### config.mk
export PLATFORM = ihp-sg13g2
export DESIGN_NAME = retreo_out_fifo_flat
export DESIGN_NICKNAME = d
export VERILOG_FILES = /design/src/rtl/retreo_pkg.sv /design/src/rtl/retreo_out_fifo_if.sv /design/src/rtl/retreo_sync_fifo.sv /design/src/rtl/retreo_out_fifo.sv /design/src/flat_wrapper.sv
export SDC_FILE = /design/constraint.sdc
export NUM_CORES = 1
export LEC_CHECK = 0
export ABC_AREA = 1
export BUFFER_PORTS_ARGS = -buffer_cell sg13g2_buf_2
export CORE_MARGIN = 24
export CORE_UTILIZATION = 45
export DETAILED_ROUTE_END_ITERATION = 8
export GPL_TIMING_DRIVEN = 0
export PLACE_DENSITY = 0.66
export RECOVER_POWER = 25
export SLEW_MARGIN = 0
export SYNTH_ARGS = -nofsm -noshare
export SYNTH_HDL_FRONTEND = slang
export SYNTH_HIERARCHICAL = 1
export SYNTH_SLANG_ARGS = --single-unit
### constraint.sdc
create_clock -name clk -period 1.29 [get_ports clk]
set_input_delay 0.129 -clock clk [delete_from_list [all_inputs] [get_ports clk]]
set_output_delay 0.129 -clock clk [all_outputs]
set_load 0.05 [all_outputs]
### src/rtl/retreo_pkg.sv
// Shared ReTReO definitions: register width and default output-FIFO sizing.
package retreo_pkg;

   localparam int unsigned WORD_W           = 16;
   localparam int unsigned FIFO_DEPTH_DEF   = 8;
   localparam int unsigned STALL_MARGIN_DEF = 2;

   typedef logic [WORD_W-1:0] word_t;

endpackage

### src/rtl/retreo_out_fifo_if.sv
// Valid/ready read port of the ReTReO output FIFO.
// The master is the FIFO and drives data and valid. The slave is the reader.
interface retreo_out_fifo_if
   import retreo_pkg::*;
   ();

   logic  Rd_Valid;
   logic  Rd_Ready;
   word_t Rd_Data;

   modport master (output Rd_Valid, output Rd_Data, input  Rd_Ready);
   modport slave  (input  Rd_Valid, input  Rd_Data, output Rd_Ready);

endinterface

### src/rtl/retreo_sync_fifo.sv
// First-word-fall-through synchronous FIFO.
// Full and empty are told apart by the occupancy count rather than by comparing pointers.
// The head entry is presented combinationally from registered state.
module retreo_sync_fifo
   import retreo_pkg::*;
   #(
      parameter int unsigned DEPTH  = FIFO_DEPTH_DEF,
      parameter int unsigned ADDR_W = $clog2(DEPTH)
   )
   (
      input  logic            clk,
      input  logic            rst,
      input  logic            i_wr,
      input  word_t           i_wr_data,
      input  logic            i_rd,
      output word_t           o_rd_data,
      output logic            o_valid,
      output logic [ADDR_W:0] o_count,
      output logic [ADDR_W:0] o_count_next
   );

   word_t             r_mem [DEPTH];
   logic [ADDR_W-1:0] r_wr_ptr;
   logic [ADDR_W-1:0] r_rd_ptr;
   logic [ADDR_W:0]   r_count;
   logic              w_rd;
   logic [ADDR_W:0]   w_count_next;

   // A read is honoured only when an entry exists, so the count never underflows.
   always_comb begin
      w_rd         = i_rd & (r_count != '0);
      w_count_next = r_count;
      if (i_wr && !w_rd)
         w_count_next = r_count + 1'b1;
      else if (!i_wr && w_rd)
         w_count_next = r_count - 1'b1;
   end

   // Pointer and occupancy registers. The pointers wrap naturally because DEPTH is a power of two.
   always_ff @(posedge clk) begin
      if (rst) begin
         r_wr_ptr <= '0;
         r_rd_ptr <= '0;
         r_count  <= '0;
      end else begin
         if (i_wr) r_wr_ptr <= r_wr_ptr + 1'b1;
         if (w_rd) r_rd_ptr <= r_rd_ptr + 1'b1;
         r_count <= w_count_next;
      end
   end

   // Storage array. It is deliberately left uncleared by reset.
   always_ff @(posedge clk) begin
      if (i_wr) r_mem[r_wr_ptr] <= i_wr_data;
   end

   assign o_rd_data    = r_mem[r_rd_ptr];
   assign o_valid      = (r_count != '0);
   assign o_count      = r_count;
   assign o_count_next = w_count_next;

endmodule

### src/rtl/retreo_out_fifo.sv
// ReTReO output capture.
// Each change of Out_Reg is queued into a FWFT FIFO for a valid/ready reader.
// Stall_Req asks the core to halt before the queue overflows.
// If a change arrives while the FIFO is full and not being read, it is dropped and Overflow is latched.
module retreo_out_fifo
   import retreo_pkg::*;
   #(
      parameter int unsigned DEPTH        = FIFO_DEPTH_DEF,
      parameter int unsigned ADDR_W       = $clog2(DEPTH),
      parameter int unsigned STALL_MARGIN = STALL_MARGIN_DEF
   )
   (
      input  logic                     clk,
      input  logic                     rst,
      input  word_t                    Out_Reg_In,
      output logic                     Stall_Req,
      retreo_out_fifo_if.master        rd_if,
      output logic [ADDR_W:0]          Count,
      output logic                     Overflow
   );

   localparam logic [ADDR_W:0] C_DEPTH  = (ADDR_W+1)'(DEPTH);
   localparam logic [ADDR_W:0] C_THRESH = (ADDR_W+1)'(DEPTH - STALL_MARGIN);

   word_t           r_last_val;
   logic            r_stall;
   logic            r_overflow;
   logic            w_chg;
   logic            w_rd;
   logic            w_wr;
   logic            w_full;
   logic            w_drop;
   logic [ADDR_W:0] w_count;
   logic [ADDR_W:0] w_count_next;

   // Change detection and write/drop decision.
   // A full FIFO still accepts a write when a read frees a slot on the same edge.
   always_comb begin
      w_chg  = (Out_Reg_In != r_last_val);
      w_rd   = rd_if.Rd_Valid & rd_if.Rd_Ready;
      w_full = (w_count == C_DEPTH);
      w_wr   = ~rst & w_chg & (~w_full | w_rd);
      w_drop = w_chg & w_full & ~w_rd;
   end

   retreo_sync_fifo #(
      .DEPTH  (DEPTH),
      .ADDR_W (ADDR_W)
   ) u_fifo (
      .clk          (clk),
      .rst          (rst),
      .i_wr         (w_wr),
      .i_wr_data    (Out_Reg_In),
      .i_rd         (w_rd),
      .o_rd_data    (rd_if.Rd_Data),
      .o_valid      (rd_if.Rd_Valid),
      .o_count      (w_count),
      .o_count_next (w_count_next)
   );

   // Track the last observed value even when the write is dropped, so a lost value is never re-detected.
   always_ff @(posedge clk) begin
      if (rst)
         r_last_val <= '0;
      else if (w_chg)
         r_last_val <= Out_Reg_In;
   end

   // The stall request is registered from the next occupancy. It therefore mirrors the current Count with no input-to-output path.
   always_ff @(posedge clk) begin
      if (rst)
         r_stall <= 1'b0;
      else
         r_stall <= (w_count_next >= C_THRESH);
   end

   // Sticky overflow flag. Only reset clears it.
   always_ff @(posedge clk) begin
      if (rst)
         r_overflow <= 1'b0;
      else if (w_drop)
         r_overflow <= 1'b1;
   end

   assign Stall_Req = r_stall;
   assign Overflow  = r_overflow;
   assign Count     = w_count;

endmodule

### src/flat_wrapper.sv
// flat-port wrapper written by rule: the top's interface ports become plain ports
module retreo_out_fifo_flat import retreo_pkg::*;
#(
      parameter int unsigned DEPTH        = FIFO_DEPTH_DEF,
      parameter int unsigned ADDR_W       = $clog2(DEPTH),
      parameter int unsigned STALL_MARGIN = STALL_MARGIN_DEF
   )
  (clk, rst, Out_Reg_In, Stall_Req, Count, Overflow, rd_if_Rd_Valid, rd_if_Rd_Data, rd_if_Rd_Ready);
  retreo_out_fifo_if rd_if_i ();
  input  logic clk;
  input  logic rst;
  input  word_t Out_Reg_In;
  output logic Stall_Req;
  output logic [ADDR_W:0] Count;
  output logic Overflow;
  output wire logic [$bits(rd_if_i.Rd_Valid)-1:0] rd_if_Rd_Valid;
  output wire logic [$bits(rd_if_i.Rd_Data)-1:0] rd_if_Rd_Data;
  input wire logic [$bits(rd_if_i.Rd_Ready)-1:0] rd_if_Rd_Ready;
  assign rd_if_Rd_Valid = rd_if_i.Rd_Valid;
  assign rd_if_Rd_Data = rd_if_i.Rd_Data;
  assign rd_if_i.Rd_Ready = rd_if_Rd_Ready;
  retreo_out_fifo #(.DEPTH(DEPTH), .ADDR_W(ADDR_W), .STALL_MARGIN(STALL_MARGIN)) u_core (.clk(clk), .rst(rst), .Out_Reg_In(Out_Reg_In), .Stall_Req(Stall_Req), .rd_if(rd_if_i), .Count(Count), .Overflow(Overflow));
endmodule
**Word-level counts from Yosys, hierarchy flattened**

Memories as Yosys holds them, arrays and structs flattened. A register that Yosys moved wholly into a read port is not among the register bits.
Index checks and enable logic that the tools add are counted.

- Register bits after elaboration: 28
- Memory bits (writable): 128
- Input port bits: 19
- Output and inout port bits: 23
- Memories kept: 1

- Add/subtract/negate cells: 4
- Order comparisons: 1
- Eq/ne operators: 2
- Multiplexer cells: 6
- Bitwise logic cells: 10
- Reductions and logical operators: 5

Memory list:

| memory | words | bits a word | rd ports | clocked after memory_dff | wr ports | line | text |
|---|---|---|---|---|---|---|---|
| u_core.u_fifo.r_mem | 8 | 16 | 1 | 1 | 1 | retreo_sync_fifo.sv:22 | `word_t r_mem [DEPTH];` |

Operator list:

| kind | count |
|---|---|
| $ne 16x16->1 | 1 |
| $mux 4 | 2 |
| $add 3x1->3 const B | 2 |
| $and 1x1->1 | 6 |
| $mux 3 | 2 |
| $add 4x1->4 const B | 1 |
| $eq 4x4->1 const B | 1 |
| $ge 4x3->1 const B | 1 |
| $reduce_bool 4->1 | 1 |
| $sub 4x1->4 const B | 1 |
| $not 1->1 | 3 |
| $logic_and 1x1->1 | 2 |
| $logic_not 1->1 | 2 |
| $mux 1 | 2 |
| $or 1x1->1 | 1 |

**Depth between registers and ports, before layout**

Gate-level depths: netlist of run 1.

- Depth in word-level cells: 9
- Depth in mapped cells: 15
- Gate-level depth less buffers: 14

**Cells and area by module**

The synthesis of run 1 kept the hierarchy.

By module, submodules not included:

| module | times used | cells each | area each (um^2) |
|---|---|---|---|
| retreo_sync_fifo | 1 | 747 | 12158.3 |
| retreo_out_fifo | 1 | 80 | 1515.0 |

**Least setup slack after synthesis of run 1**

OpenSTA, ideal clock, no wires.

- Path kind: flip-flop to flip-flop
- Start: register u_core.u_fifo.r_count[0] (netlist: u_core/u_fifo/o_count[0])
- End: register u_core.r_stall (netlist: u_core/Stall_Req)
- Library setup time: 121 ps
- Arrival: 1512 ps
- Data required time: 1169 ps
- Setup slack: -343 ps
- Cell stages (with the launch flop): 16
- Cell sequence: dfrbpq_1 nor2_2 nand3_1 buf_4 nand2_1 inv_1 nor4_2 nor2_1 buf_8 inv_2 nand3_1 nor2_1 a21oi_2 nand2_1 a21oi_1 nor2_1

- Word-level cells in the longest chain between the ends: 9
- Elaborated cells between the ends (all ways): 16
- Those cells by class: add/sub (2); order compare (1); eq/ne (1); mux (2); bitwise (5); reduce/logical (5)

Ends and longest elaborated chain:

| what | line | text |
|---|---|---|
| from (decl) | retreo_sync_fifo.sv:25 | `logic [ADDR_W:0] r_count;` |
| from (signal assigned) | retreo_sync_fifo.sv:48 | `r_count <= w_count_next;` |
| $reduce_bool 4->1 (*) | retreo_sync_fifo.sv:58 | `assign o_valid = (r_count != '0);` |
| named net rd_if_Rd_Valid | flat_wrapper.sv:16 | `output wire logic [$bits(rd_if_i.Rd_Valid)-1:0] rd_if_Rd_Valid;` |
| $and 1x1->1 (*) | retreo_out_fifo.sv:40 | `w_rd = rd_if.Rd_Valid & rd_if.Rd_Ready;` |
| named net u_core.w_rd | retreo_out_fifo.sv:29 | `logic w_rd;` |
| $or 1x1->1 (*) | retreo_out_fifo.sv:42 | `w_wr = ~rst & w_chg & (~w_full \| w_rd);` |
| $and 1x1->1 (*) | retreo_out_fifo.sv:42 |  |
| named net u_core.w_wr | retreo_out_fifo.sv:30 | `logic w_wr;` |
| $logic_not 1->1 | retreo_sync_fifo.sv:35 | `else if (!i_wr && w_rd)` |
| $logic_and 1x1->1 | retreo_sync_fifo.sv:35 |  |
| $mux 4 | retreo_sync_fifo.sv:35 |  |
| $mux 4 (*) | retreo_sync_fifo.sv:33 | `if (i_wr && !w_rd)` |
| named net u_core.w_count_next[1] | retreo_out_fifo.sv:34 | `logic [ADDR_W:0] w_count_next;` |
| $ge 4x3->1 (*) | retreo_out_fifo.sv:74 | `r_stall <= (w_count_next >= C_THRESH);` |
| to (signal assigned) | retreo_out_fifo.sv:74 |  |
| to (decl) | retreo_out_fifo.sv:26 | `logic r_stall;` |

The timed path passes the listed nets; every way through them passes the cells marked *.
A chain may end at the register's enable or synchronous reset.

==> results.json, run 1 <==
{
  "status": "complete, but fails checks",
  "violations": "max-fanout violations, negative setup slack",
  "drtAntennaViolNets": 0,
  "cellPowerDensity_nw_per_um2": 728,
  "htree_levels": 5,
  "endpoint_kind": "output pin",
  "netSwitchingPower_w": 0.00308,
  "gr-usage-metal4_pct": 0.180,
  "ir_drop_uv": 16100,
  "grt_use_metal2_pct": 22.4,
  "yosys_warnings": 5,
  "start_kind": "flop",
  "hp-class": "in2reg",
  "finalMaxSlewViolations": 0,
  "firstDrtPassIters": 5,
  "wl_microns": 31800,
  "root_buffer": "buf_8",
  "num_vias": 6610,
  "p_int_w": 0.0123,
  "vias_per_cell": 5.47,
  "reg2reg_depth": 17,
  "rsz0062_at_grt": "true",
  "relSlewSlack_pct": 90.1,
  "path_max_fanout": 8,
  "n_antenna_cell": 0,
  "fin_crit_ps": 1610,
  "ioPinCount": 42,
  "final_core_utilization_pct": 71.2,
  "hold_viol_final": 0,
  "hold_start": "Out_Reg_In[13]",
  "hold_end": "u_core/u_fifo/r_mem[7][13]",
  "netlist_area_sq_um": 13700,
  "grt_use_total_pct": 8.75,
  "switching_share_pct": 20.1,
  "worst_pin_slew_ps": 247,
  "crit_required_ps": 1160,
  "critPathKind": "reg2out",
  "grtUsagemetal3_pct": 13.4,
  "r2r_start": "u_core/r_last_val[10]",
  "antenna_found_initial": 0,
  "p_leak_nw": 743,
  "grt_max_degree": 17,
  "cts_num_sinks": 159,
  "wl_metal2_microns": 17300,
  "cts_buffers": 49,
  "p_clk_share_pct": 34.9,
  "postSynthCellCount": 826,
  "io_buffers": 41,
  "whs_path_depth": 3,
  "max_cap_violations": 0,
  "grt_pass1_vias": 6974,
  "dieWidth_microns": 222,
  "final_layout_size_suffix_gt1_share_pct": 33.5,
  "insertion_delay_ps": 380,
  "wl_metal3_microns": 13100,
  "tap_cells": 0,
  "placedCellCount": 1072,
  "core_sq_um": 29600,
  "start_util_pct": 46.1,
  "seqPwrFrac_pct": 51.4,
  "fin_cells": 1209,
  "cts_tree": "built",
  "synth_area_per_cell_sq_um": 16.5,
  "fp.dieH_microns": 222,
  "p_comb_share_pct": 13.7,
  "max_clock_freq_mhz": 622,
  "finClkSkew_ps": 12.2,
  "reg2reg_slack_ps": -200,
  "grt_remaining_overflow": 0,
  "drtIter0Drc": 339,
  "grt_pass1_wl_microns": 48200,
  "clk_pin_slew_worst_paths_ps": 20,
  "globalplace.congestion": 0.469,
  "final_area_sq_um": 21100,
  "drv_fanout": 1,
  "clk_path_buf_depth": 3,
  "drc": 0,
  "r2r_end": "u_core/u_fifo/r_mem[5][13]",
  "dpl_worst_slack_ps": -482,
  "setup_viol": 150,
  "nets": 1227,
  "grt.busiest_layer": "Metal2",
  "dieArea_sq_um": 49400,
  "finalCritPeriodShare_pct": 125,
  "timing.final.ws_setup_ps": -318,
  "fp-row-count": 45,
  "post_drt_wl_per_cell_microns": 26.3,
  "arrival_ps": 1480,
  "place_area_sq_um": 16400,
  "place.detailed.hpwl_microns": 23000,
  "areaGrowthSynthToFinish_pct": 54.4,
  "dr_wl_metal4_microns": 1390
}
layout make-up:
class / count / area, sq um
tie: 159 / 1150
multi-input combinational: 552 / 5550
inverter: 61 / 392
clock inverter: 1 / 5.44
clock buffer: 51 / 1520
sequential: 159 / 7800
buffer: 45 / 1010
timing repair buffer: 181 / 3670
fill: 1292 / 8530
worst max-delay path, cell delays in order, from the launching register on:
cell,delay [ps]
dfrbpq_2,180
buf_8,80
inv_8,30
buf_16,70
buf_16,80
buf_4,80
buf_8,80
o21ai_1,120
o21ai_1,90
mux2_2,170
buf_8,100
registers in the layout, summed over array words and instances (netlist names), named ones only:
name and flops:
u_core/Stall_Req 1, u_core/u_fifo/r_mem 128, u_core/Overflow 1, u_core/r_last_val 16, u_core/u_fifo/r_rd_ptr 3, u_core/u_fifo/r_wr_ptr 3, u_core/u_fifo/o_count 4
power by group through the flow:
stage | combinational, W | sequential [W] | clock, W
after floorplan | 0.00122 | 0.00788 | 0
after global placement | 0.00160 | 0.00791 | 0
after detailed placement | 0.00166 | 0.00793 | 0
after CTS | 0.00203 | 0.00788 | 0.00539
after global routing | 0.00230 | 0.00793 | 0.00566
final | 0.00211 | 0.00789 | 0.00536
cells in the final DEF (no fill, tap or decap), types with 19 or more instances in the layout:
| master | count |
|---|---|
| inv_1 | 53 |
| a21oi_2 | 19 |
| buf_8 | 88 |
| buf_2 | 40 |
| dfrbpq_1 | 154 |
| nand2_1 | 20 |
| nor2_2 | 30 |
| nor2_1 | 47 |
| buf_1 | 47 |
| a21oi_1 | 35 |
| tiehi | 159 |
| o21ai_1 | 208 |
| buf_4 | 22 |
| buf_16 | 62 |
| nand2_2 | 122 |
routing by layer:
metal	share of wire, %	up-vias
Metal1	-	3462
Metal2	54	2955
Metal3	41	193
Metal4	4.4	0
Metal5	0	-
worst max-delay path by stage:
| stage | depth (start not counted) | slack (ps) | from | endpoint |
|---|---|---|---|---|
| after CTS | 10 | -350 | flop | rd_if_Rd_Data[2] |
| after global placement | 15 | -250 | u_core/u_fifo/o_count[0] | u_core/Stall_Req |
| after global routing | 10 | -450 | flop | rd_if_Rd_Data[13] |
| after detailed placement | 15 | -480 | u_core/u_fifo/o_count[0] | u_core/u_fifo/r_mem[1][9] |
| final | 10 | -320 | flop | rd_if_Rd_Data[14] |
| after floorplan | 15 | -200 | u_core/u_fifo/o_count[0] | u_core/Stall_Req |
stage by stage:
stage | total power (W) | setup TNS (ps) | hold slack [ps]
after floorplan | 0.00910 | -14630 | 188
after global placement | 0.00951 | -21120 | 273
after detailed placement | 0.00959 | -57520 | 277
after CTS | 0.0153 | -32510 | 97.0
after global routing | 0.0159 | -48020 | 101
final | 0.0154 | -34980 | 116
timing repair:
action                     in CTS  in global routing
hold endpoints to repair       17                  0
setup buffers                  54                 23
hold buffers                   18                  0
pin swaps                      36                 16
setup endpoints to repair     150                152
gates resized for setup       228                 62
Power figures use the tool's default switching activity.
==> inputs of run 2 (changes only) <==
- BUFFER_PORTS_ARGS: -buffer_cell sg13g2_buf_2 -> -buffer_cell sg13g2_buf_4
- GPL_TIMING_DRIVEN: 0 -> default
==> run 2 against run 1 <==
Against the previous run: the run still ends with max-fanout violations, negative setup slack unresolved; combinational power is 2% lower; non-clock buffer count shrank 6; fmax rose by 13%; highest routed layer is now Metal5; worst hold slack worse by 93 ps; largest cell class unchanged; utilization shrank 2.2 points; critical path depth is 3 lower; clock-buffer cell count unchanged; clock skew fell by 6.4 ps.
==> results.json, run 2 (same netlist as run 1, synthesis figures left out) <==
{
  "regMostFlops": "u_core/u_fifo/r_mem",
  "clk_path_buf_depth": 3,
  "cts_num_sinks": 159,
  "switching_share_pct": 20.0,
  "start_util_pct": 46.1,
  "place_area_sq_um": 17000,
  "grt_remaining_overflow": 0,
  "final_layout_size_suffix_gt1_share_pct": 33.4,
  "ir_drop_uv": 10700,
  "wl_microns": 27700,
  "finalSetupTns_ps": -11890,
  "dr_wl_metal4_microns": 358,
  "max_stage_delay_ps": 220,
  "place.detailed.hpwl_microns": 19400,
  "hold_end": "u_core/r_last_val[6]",
  "cts_buffers": 49,
  "cp_cell_sequence": "inv_8, buf_16, buf_8, o21ai_1, o21ai_1, mux2_1, buf_8",
  "grt_pass1_vias": 6597,
  "wl_metal2_microns": 15400,
  "post_drt_wl_per_cell_microns": 23.0,
  "finalCritPeriodShare_pct": 110,
  "r2r_start": "u_core/r_last_val[1]",
  "seqPwrFrac_pct": 51.6,
  "drtIter0Drc": 296,
  "status": "complete, but fails checks",
  "fin_crit_ps": 1420,
  "rsz0062_at_grt": "true",
  "final_common_cell": "o21ai_1",
  "io_buffers": 41,
  "arrival_ps": 1290,
  "relSlewSlack_pct": 89.4,
  "violations": "max-fanout violations, negative setup slack",
  "final_area_sq_um": 20500,
  "n_antenna_cell": 0,
  "nets": 1221,
  "r2r_end": "u_core/u_fifo/r_mem[3][12]",
  "final_cell_mix": "208 x o21ai_1, 159 x tiehi, 150 x dfrbpq_1, 129 x nand2_2, 94 x buf_8",
  "start_kind": "flop",
  "insertion_delay_ps": 370,
  "finalMaxSlewViolations": 0,
  "reg2reg_depth": 14,
  "largest_reg_flops": 128,
  "vias_per_cell": 5.24,
  "clk_pin_slew_worst_paths_ps": 30,
  "crit_path_top_delay_cell": "dfrbpq_2",
  "areaGrowthSynthToFinish_pct": 49.7,
  "tap_cells": 0,
  "p_leak_nw": 763,
  "timing.final.ws_setup_ps": -130,
  "fp.dieH_microns": 222,
  "p_int_w": 0.0123,
  "grt_pass1_wl_microns": 42800,
  "reg2reg_slack_ps": -120,
  "whs_path_depth": 3,
  "antenna_found_initial": 0,
  "finClkSkew_ps": 5.80,
  "num_vias": 6302,
  "max_cap_violations": 0,
  "hold_viol_final": 0,
  "max_clock_freq_mhz": 704,
  "crit_required_ps": 1160,
  "globalplace.congestion": 0.468,
  "htree_levels": 5,
  "dieArea_sq_um": 49400,
  "cellPowerDensity_nw_per_um2": 749,
  "fp-row-count": 45,
  "p_clk_share_pct": 34.9,
  "dieWidth_microns": 222,
  "drv_fanout": 1,
  "drtAntennaViolNets": 0,
  "path_max_fanout": 7,
  "netSwitchingPower_w": 0.00306,
  "core_sq_um": 29600,
  "grt_use_total_pct": 7.57,
  "worst_pin_slew_ps": 266,
  "cts_tree": "built",
  "wl_metal3_microns": 11900,
  "ioPinCount": 42,
  "drc": 0,
  "endpoint_kind": "output pin",
  "firstDrtPassIters": 4,
  "grt_max_degree": 17,
  "setup_viol": 151,
  "p_comb_share_pct": 13.5,
  "hp-class": "in2reg",
  "critPathKind": "reg2out",
  "hold_start": "Out_Reg_In[6]",
  "root_buffer": "buf_8"
}
[run 2: routing by layer]
metal / part of all wire (%) / vias to the layer above / global-route usage (%)
Metal1: - / 3453 / -
Metal2: 56 / 2780 / 19.1
Metal3: 43 / 67 / 11.9
Metal4: 1.3 / 2 / 0
Metal5: 0.014 / - / 0
[run 2: power by group through the flow]
stage | Sequential (W) | Combinational, W | Clock, W
global placement | 0.00794 | 0.00169 | 0
global route | 0.00796 | 0.00226 | 0.00563
finish | 0.00790 | 0.00206 | 0.00535
floorplan | 0.00788 | 0.00122 | 0
CTS | 0.00790 | 0.00198 | 0.00541
detailed placement | 0.00794 | 0.00173 | 0
[run 2: area by class of cell]
type / instances / area, sq um
inverter: 61 / 388
clock inverter: 1 / 5.44
clock buffer: 51 / 1520
fill: 1340 / 9180
timing repair buffer: 220 / 3910
multi-input combinational: 552 / 5680
tie: 159 / 1150
sequential: 159 / 7810
[run 2: worst max-delay path: cells and delay by family, from the launching register on]
kind | cells | cell delay, ps
AO/OA/AOI/OAI | 2 | 200
flip-flops | 1 | 220
multiplexers | 1 | 160
buffers and inverters | 4 | 340
[run 2: repair_timing]
action                                 CTS  global route
setup endpoints to repair              122           152
pin swaps                               31            27
setup buffers                           27            12
endpoints found under the hold margin   13             4
gates resized for setup                133            65
hold buffers                             9             4
[run 2: how the worst max path moves through the flow]
stage                             start                    endpoint  cells past startpoint
2_1_floorplan  u_core/u_fifo/o_count[0]            u_core/Stall_Req                     15
6_report                           flop           rd_if_Rd_Data[13]                      7
4_1_cts                            flop           rd_if_Rd_Data[13]                      7
3_5_place_dp              Out_Reg_In[0]   u_core/u_fifo/r_mem[3][4]                     14
3_3_place_gp              Out_Reg_In[0]            u_core/Stall_Req                     15
5_1_grt        u_core/u_fifo/o_count[1]  u_core/u_fifo/r_mem[5][14]                     14
[run 2: stage by stage]
| stage | total power [W] | hold slack, ps | cells | util, % | setup slack, ps |
|---|---|---|---|---|---|
| finish | 0.0153 | 23.1 | 1203 | 69.0 | -130 |
| global route | 0.0159 | 8.85 | 1203 | 69.0 | -268 |
| CTS | 0.0153 | 0.462 | 1189 | 67.1 | -152 |
| detailed placement | 0.00968 | 280 | 1102 | 57.2 | -121 |
| global placement | 0.00963 | 277 | 1101 | 57.2 | -64.7 |
| floorplan | 0.00910 | 188 | 983 | - | -195 |
